--- config.mk ---
export PLATFORM = ihp-sg13g2
export DESIGN_NAME = i2s_rx_flat
export DESIGN_NICKNAME = d
export VERILOG_FILES = /design/src/rtl/i2s_rx_if.sv /design/src/rtl/i2s_rx.sv /design/src/flat_wrapper.sv
export SDC_FILE = /design/constraint.sdc
export NUM_CORES = 1
export LEC_CHECK = 0
export BUFFER_PORTS_ARGS = -buffer_cell sg13g2_buf_2
export CAP_MARGIN = 20
export CORE_AREA = 24 24 148 151
export CTS_CLUSTER_SIZE = 4
export DETAILED_ROUTE_END_ITERATION = 7
export DIE_AREA = 0 0 172 175
export GPL_ROUTABILITY_DRIVEN = 0
export PLACE_DENSITY = 0.78
export SYNTH_ARGS = -nofsm -noshare
export SYNTH_HDL_FRONTEND = slang
export SYNTH_SLANG_ARGS = --single-unit
--- constraint.sdc ---
create_clock -name clk -period 2 [get_ports clk]
set_input_delay 0.1 -clock clk [delete_from_list [all_inputs] [get_ports clk]]
set_output_delay 0.1 -clock clk [all_outputs]
set_load 0.03 [all_outputs]
--- src/rtl/i2s_rx_if.sv ---
// Parallel sample port of the I2S receiver: stereo word pair with a
// valid/ready handshake plus the two 1-clk status pulses.
interface i2s_rx_if #(
    parameter int DATA_WIDTH = 24
);
    logic [DATA_WIDTH-1:0] out_left;
    logic [DATA_WIDTH-1:0] out_right;
    logic                  out_valid;
    logic                  out_ready;
    logic                  overrun;
    logic                  frame_err;

    // Receiver side: produces samples and status.
    modport master (
        output out_left,
        output out_right,
        output out_valid,
        output overrun,
        output frame_err,
        input  out_ready
    );

    // Consumer side: takes samples and acknowledges them.
    modport slave (
        input  out_left,
        input  out_right,
        input  out_valid,
        input  overrun,
        input  frame_err,
        output out_ready
    );
endinterface

--- src/rtl/i2s_rx.sv ---
// I2S receive deserializer. bclk/adclrck/adcdat arrive asynchronously from
// the codec and are resynchronised into clk. A small FSM frames the serial
// stream into left/right words, which are presented as a pair on rx_if.
//
// state    | meaning
// ---------+-----------------------------------------------------------
// ST_ALIGN | after reset; wait for the first LR fall (start of a left slot)
// ST_DELAY | LR edge seen; skip the one-bit I2S delay slot
// ST_SHIFT | shifting DATA_WIDTH bits MSB first into shreg
// ST_PAD   | word complete; ignore extra slot bits until the next LR edge
module i2s_rx #(
    parameter int DATA_WIDTH  = 24,
    parameter int SYNC_STAGES = 2
) (
    input  logic      clk,
    input  logic      daclrck_,
    input  logic      bclk,
    input  logic      adclrck,
    input  logic      adcdat,
    i2s_rx_if.master  rx_if
);

    localparam int CW = $clog2(DATA_WIDTH + 1);
    localparam logic [CW-1:0] CNT_LAST = CW'(DATA_WIDTH - 1);
    localparam logic [CW-1:0] CNT_FULL = CW'(DATA_WIDTH);

    typedef enum logic [1:0] {
        ST_ALIGN,
        ST_DELAY,
        ST_SHIFT,
        ST_PAD
    } state_t;

    // ------------------------------------------------------------------
    // Input synchronisers. All three pins get the same depth so the data
    // bit seen on a detected bclk rise is the one present at the pin edge.
    // ------------------------------------------------------------------
    logic [SYNC_STAGES-1:0] bclk_sync_q;
    logic [SYNC_STAGES-1:0] lrck_sync_q;
    logic [SYNC_STAGES-1:0] dat_sync_q;
    logic                   bclk_dly_q;
    logic                   lrck_dly_q;

    logic bclk_s;
    logic lrck_s;
    logic dat_s;
    logic bclk_rise;
    logic lr_fall;
    logic lr_rise;

    // Shift each pin through its synchroniser; keep one extra flop for edges.
    always_ff @(posedge clk or negedge daclrck_) begin
        if (!daclrck_) begin
            bclk_sync_q <= '0;
            lrck_sync_q <= '0;
            dat_sync_q  <= '0;
            bclk_dly_q  <= 1'b0;
            lrck_dly_q  <= 1'b0;
        end else begin
            bclk_sync_q <= {bclk_sync_q[SYNC_STAGES-2:0], bclk};
            lrck_sync_q <= {lrck_sync_q[SYNC_STAGES-2:0], adclrck};
            dat_sync_q  <= {dat_sync_q[SYNC_STAGES-2:0], adcdat};
            bclk_dly_q  <= bclk_s;
            lrck_dly_q  <= lrck_s;
        end
    end

    assign bclk_s    = bclk_sync_q[SYNC_STAGES-1];
    assign lrck_s    = lrck_sync_q[SYNC_STAGES-1];
    assign dat_s     = dat_sync_q[SYNC_STAGES-1];
    assign bclk_rise = bclk_s & ~bclk_dly_q;
    assign lr_fall   = ~lrck_s & lrck_dly_q;
    assign lr_rise   = lrck_s & ~lrck_dly_q;

    // ------------------------------------------------------------------
    // Framing FSM and datapath registers
    // ------------------------------------------------------------------
    state_t                state_q, state_d;
    logic                  ch_q, ch_d;          // 0 = left slot, 1 = right slot
    logic [CW-1:0]         bitcnt_q, bitcnt_d;
    logic                  left_ok_q, left_ok_d; // full left word captured this frame
    logic [DATA_WIDTH-1:0] shreg_q;
    logic [DATA_WIDTH-1:0] hold_left_q;
    logic [DATA_WIDTH-1:0] shreg_shift;
    logic                  shift_en;
    logic                  load_left;
    logic                  pair_done_q, pair_done_d;
    logic                  frame_err_q, frame_err_d;

    assign shreg_shift = {shreg_q[DATA_WIDTH-2:0], dat_s};

    // FSM state, counters and the shift/hold registers.
    always_ff @(posedge clk or negedge daclrck_) begin
        if (!daclrck_) begin
            state_q     <= ST_ALIGN;
            ch_q        <= 1'b0;
            bitcnt_q    <= '0;
            left_ok_q   <= 1'b0;
            shreg_q     <= '0;
            hold_left_q <= '0;
            pair_done_q <= 1'b0;
            frame_err_q <= 1'b0;
        end else begin
            state_q     <= state_d;
            ch_q        <= ch_d;
            bitcnt_q    <= bitcnt_d;
            left_ok_q   <= left_ok_d;
            pair_done_q <= pair_done_d;
            frame_err_q <= frame_err_d;
            if (shift_en) begin
                shreg_q <= shreg_shift;
            end
            if (load_left) begin
                hold_left_q <= shreg_shift;
            end
        end
    end

    // Next-state logic. An LR edge outranks a bclk rise in the same cycle,
    // so the delay slot always skips the next distinct bclk rise.
    always_comb begin
        state_d     = state_q;
        ch_d        = ch_q;
        bitcnt_d    = bitcnt_q;
        left_ok_d   = left_ok_q;
        shift_en    = 1'b0;
        load_left   = 1'b0;
        pair_done_d = 1'b0;
        frame_err_d = 1'b0;

        case (state_q)
            ST_ALIGN: begin
                if (lr_fall) begin
                    state_d   = ST_DELAY;
                    ch_d      = 1'b0;
                    bitcnt_d  = '0;
                    left_ok_d = 1'b0;
                end
            end
            default: begin
                if (lr_fall || lr_rise) begin
                    // Edge before the word finished: the partial word is lost.
                    frame_err_d = (state_q == ST_DELAY) || (state_q == ST_SHIFT);
                    state_d     = ST_DELAY;
                    ch_d        = lr_rise;
                    bitcnt_d    = '0;
                    if (lr_fall) begin
                        left_ok_d = 1'b0;
                    end
                end else if (bclk_rise) begin
                    case (state_q)
                        ST_DELAY: begin
                            state_d  = ST_SHIFT;
                            bitcnt_d = '0;
                        end
                        ST_SHIFT: begin
                            shift_en = 1'b1;
                            if (bitcnt_q != CNT_FULL) begin
                                bitcnt_d = bitcnt_q + CW'(1);
                            end
                            if (bitcnt_q == CNT_LAST) begin
                                state_d = ST_PAD;
                                if (!ch_q) begin
                                    load_left = 1'b1;
                                    left_ok_d = 1'b1;
                                end else begin
                                    // Right word only forms a pair behind a full left word.
                                    pair_done_d = left_ok_q;
                                    left_ok_d   = 1'b0;
                                end
                            end
                        end
                        default: begin
                        end
                    endcase
                end
            end
        endcase
    end

    // ------------------------------------------------------------------
    // Output pair register and handshake
    // ------------------------------------------------------------------
    logic [DATA_WIDTH-1:0] out_left_q;
    logic [DATA_WIDTH-1:0] out_right_q;
    logic                  out_valid_q;
    logic                  overrun_q;

    // Load a completed pair when the slot is free (or freed this cycle);
    // otherwise drop it and flag the overrun.
    always_ff @(posedge clk or negedge daclrck_) begin
        if (!daclrck_) begin
            out_left_q  <= '0;
            out_right_q <= '0;
            out_valid_q <= 1'b0;
            overrun_q   <= 1'b0;
        end else begin
            overrun_q <= 1'b0;
            if (pair_done_q) begin
                if (!out_valid_q || rx_if.out_ready) begin
                    out_left_q  <= hold_left_q;
                    out_right_q <= shreg_q;
                    out_valid_q <= 1'b1;
                end else begin
                    overrun_q <= 1'b1;
                end
            end else if (out_valid_q && rx_if.out_ready) begin
                out_valid_q <= 1'b0;
            end
        end
    end

    assign rx_if.out_left  = out_left_q;
    assign rx_if.out_right = out_right_q;
    assign rx_if.out_valid = out_valid_q;
    assign rx_if.overrun   = overrun_q;
    assign rx_if.frame_err = frame_err_q;

endmodule

--- src/flat_wrapper.sv ---
// flat-port wrapper written by rule: the top's interface ports become plain ports
module i2s_rx_flat 
#(
    parameter int DATA_WIDTH  = 24,
    parameter int SYNC_STAGES = 2
)
  (clk, daclrck_, bclk, adclrck, adcdat, rx_if_out_left, rx_if_out_right, rx_if_out_valid, rx_if_overrun, rx_if_frame_err, rx_if_out_ready);
  i2s_rx_if #(.DATA_WIDTH(DATA_WIDTH)) rx_if_i ();
  input  logic clk;
  input  logic daclrck_;
  input  logic bclk;
  input  logic adclrck;
  input  logic adcdat;
  output wire logic [$bits(rx_if_i.out_left)-1:0] rx_if_out_left;
  output wire logic [$bits(rx_if_i.out_right)-1:0] rx_if_out_right;
  output wire logic [$bits(rx_if_i.out_valid)-1:0] rx_if_out_valid;
  output wire logic [$bits(rx_if_i.overrun)-1:0] rx_if_overrun;
  output wire logic [$bits(rx_if_i.frame_err)-1:0] rx_if_frame_err;
  input wire logic [$bits(rx_if_i.out_ready)-1:0] rx_if_out_ready;
  assign rx_if_out_left = rx_if_i.out_left;
  assign rx_if_out_right = rx_if_i.out_right;
  assign rx_if_out_valid = rx_if_i.out_valid;
  assign rx_if_overrun = rx_if_i.overrun;
  assign rx_if_frame_err = rx_if_i.frame_err;
  assign rx_if_i.out_ready = rx_if_out_ready;
  i2s_rx #(.DATA_WIDTH(DATA_WIDTH), .SYNC_STAGES(SYNC_STAGES)) u_core (.clk(clk), .daclrck_(daclrck_), .bclk(bclk), .adclrck(adclrck), .adcdat(adcdat), .rx_if(rx_if_i));
endmodule
==> metrics list <==
* Design area: 9883 sq um
- Violated checks: max-fanout violations
- First-pass iteration count of the detailed router: 4
- The die covers 30100 sq um.
- Clock-pin slew was measured on the worst setup and hold paths at 0.04 ns.
* Global-route wire length before repair: 19.99 mm
* Final number of hold-violating endpoints: 0
* Number of nets produced by synthesis: 300
* Number of endpoints failing setup at the final stage: 0
- The smallest clock period supported by the final layout is computed as 1.603 ns.
* Most common cell after layout, fill and taps aside: dfrbpq_1
- At the later pin of the worst-skew pair, clock insertion delay measures 0.42 ns.
* Clock net sink count: 117
- Cell-internal power: 4.547 mW
- Initial Util: 0.5512
* Pwr dens: 545.2 nW/um^2
* Total number of placement rows: 32
* RR Endpoint: u_core.shreg_q[8]
- Worst Setup Path Type: flop to flop
* Number of levels the H-tree was split into: 5
- Initial antenna violation count: 0
- Endpoint, Worst Hold: u_core.bclk_sync_q[0]
- Maximum vdd ir drop: 4481 uV
- In the routed layout, each cell is associated on average with a via count of 6.119.
- At the worst endpoint, the required time is 2.30 ns.
- Part of the Yosys area used for sequential elements: 0.6941
* Count of antenna diodes in the layout: 0
- In the final design database the tool counted 433 nets.
- The detailed router placed 2668 vias in this run.
- Of all nets on the critical path, the largest fanout is 8.
- The flow ran to the end, but the final reports show violations.
* Type of the most critical hold path: input pin to flop
- In this run the power spent charging and discharging nets is 840.9 uW.
- The worst hold path passes through 2 cells.
- Total standard cell area after synthesis: 8257 sq um
- The tool flagged a number of max-cap violations equal to 0.
- Metal2 wire length: 6.794 mm
- Number of remaining DRC errors: 0
- The library cells used most frequently in the layout, excluding fill and tap cells, are dfrbpq_1, mux2_1, buf_2, buf_4, buf_1.
- The number of cells on the worst reg-to-reg path is 6.
- The core region is 14980 sq um.
- Signed area change from the synthesized netlist to the final layout: 19.69%
- Across every metal layer, demand over resource in global routing totals 0.05808.
- The number of pins with negative max-slew slack in the final report is 0.
- In the final layout, the share of cells above drive strength 1 is 0.2546.
- Dividing the detail-routed wire length by the instance count gives 28.70 um.
- CTS Root Cell: buf_4
- Pin count of the biggest net entering global routing: 17
- Rel. slew slack: 0.8427
* Unrepaired setup endpoints after global routing: no
* Actual slew at the worst max-slew pin: 0.3944 ns
* Width of the die: 172 um
* Start point of the worst hold path: bclk
- In the detailed route, the total length drawn on Metal4 is 82 um.
* Yosys warns: 1
* Final core utilization: 0.6598
- Setup TNS Final: 0 ns
- The via count of the first global-routing pass is 2985.
- After detailed routing, the Metal3 layer carries 5.636 mm of wire.
- Total setup buffers inserted after CTS: 0
- Post-synthesis register bit count: 117
- Max Root-Sink Buffers: 3
- Final HPWL DP: 8.832 mm
- TritonCTS built the clock tree.
- The cell count after synthesis came out at 294.
- Once placement finished, the instance area stood at 8885 sq um.
- Leakage power summed over all cells: 394.7 nW
- The number of max-fanout violations in the final report came to 1.
- Averaged over all synthesized cells, the footprint is 28.09 sq um.
- In this run the vertical extent of the chip is 175 um.
* Share of total power in combinational logic: 0.037
* Sequential fraction of design power: 0.612
- Critical path endpoint category: flop
- Min Hold Slack: 0.1410 ns
* Slack of the critical path: 0.3973 ns
- Total global routing overflow: 0
- At the placement stage, the worst setup path has a slack of 0.4103 ns.
- Distinct cells, synth: 25
- Total I/O pin count: 57
* Startpoint of the worst register-to-register path: u_core.lrck_dly_q
- Detailed Route Iter0 Violations: 71
- Clock buffer count from CTS: 49
- Number of fill cells: 653
- Of the total power, the share spent switching nets is 0.1561.
* Element type at the critical path start: flop
* Antenna-violating nets left: 0
* Arrival @ worst endpoint: 1.90 ns
- Part of the total power dissipated in the clock network: 0.351
- Setup slack on the worst reg-to-reg path comes out at 0.40 ns.
- Worst setup skew after layout: 0.008463 ns
- Dividing the final minimum period by the clock period gives 0.8013.
- Num tapcells: 0
- Port Buffer Count: 56
- Derived from the worst setup path, the maximum achievable clock frequency is 624.0 MHz.
* Routed wire length: 12.51 mm
power groups by stage:
stage | registers (mW) | clock network [mW] | logic (mW)
6_report | 3.30 | 1.89 | 0.201
5_1_grt | 3.30 | 2.03 | 0.223
4_1_cts | 3.30 | 1.91 | 0.203
3_5_place_dp | 3.33 | 0 | 0.196
3_3_place_gp | 3.33 | 0 | 0.192
2_1_floorplan | 3.32 | 0 | 0.124
sequential cells by signal, indices dropped and copies added (netlist names), 2 cells and up:
signal / flops
u_core.state_q: 2
u_core.hold_left_q: 24
u_core.rx_if.out_left: 24
u_core.bclk_sync_q: 2
u_core.bitcnt_q: 5
u_core.lrck_sync_q: 2
u_core.shreg_q: 24
u_core.rx_if.out_right: 24
u_core.dat_sync_q: 2
cells in the mapped netlist, drive strengths merged:
library cell,number,area [sq um]
and4,1,14.52
a21oi,5,45.36
and2,1,9.072
nor2,6,43.55
and3,1,12.70
nor2b,3,27.22
buf,12,139.7
xnor2,1,14.52
nand3b,1,12.70
nand2b,4,36.29
nand2,12,87.09
or2,2,18.14
nand3,1,9.072
dfrbpq,117,5732
mux2,99,1796
a221oi,1,14.52
inv,6,32.66
o21ai,11,99.79
nand4,2,21.77
nor3,6,61.69
xor2,2,29.03
per-stage QoR:
step           power, mW  std cells
2_1_floorplan      3.449        294
3_3_place_gp       3.521        371
3_5_place_dp       3.525        371
4_1_cts            5.409        436
5_1_grt            5.557        436
6_report           5.388        436
area by class of cell:
type	instances	area (sq um)	share of cell area
sequential	117	5732	0.5800
clock buffer	49	856.4	0.08665
inverter	6	32.66	0.003305
multi-input combinational	159	2353	0.2381
clock inverter	11	59.88	0.006058
timing repair buffer	94	849.1	0.08592
worst max path at each step:
stage / startpoint / endpoint / slack, ns / cells past startpoint
4_1_cts: u_core.lrck_dly_q / u_core.shreg_q[8] / 0.39 / 6
6_report: u_core.lrck_dly_q / u_core.shreg_q[8] / 0.40 / 6
3_5_place_dp: u_core.lrck_dly_q / u_core.shreg_q[8] / 0.41 / 6
2_1_floorplan: u_core.lrck_sync_q[1] / u_core.shreg_q[1] / 0.88 / 5
3_3_place_gp: u_core.lrck_dly_q / u_core.shreg_q[7] / 0.48 / 6
5_1_grt: u_core.lrck_dly_q / u_core.shreg_q[5] / 0.27 / 6
cell families (layout without fill, tap and decap cells):
kind of cell	count (synthesis)	in the layout	share of synthesized area
AND/OR/NAND/NOR	40	40	0.04285
buffers and inverters	18	160	0.02087
XOR/XNOR	3	3	0.005274
multiplexers	99	99	0.2175
AO/OA/AOI/OAI	17	17	0.01934
flip-flops	117	117	0.6941
per-layer routing:
metal,part of all wire,global-route usage,vias to the layer above
Metal2,0.54,0.1443,1234
Metal1,-,-,1413
Metal3,0.45,0.09280,21
Metal5,0,0,-
Metal4,0.0066,0,0
what timing repair did:
| action | CTS | global route |
|---|---|---|
| hold buffers | 5 | 0 |
| gates resized for setup | 0 | 0 |
| endpoints found under the hold margin | 6 | 0 |
critical path: stages (launching register included):
cell and delay, ns:
dfrbpq_1 0.26, xor2_1 0.21, nor3_2 0.25, buf_2 0.20, buf_1 0.14, buf_1 0.22, mux2_1 0.21
(Power assumes the default switching activity.)
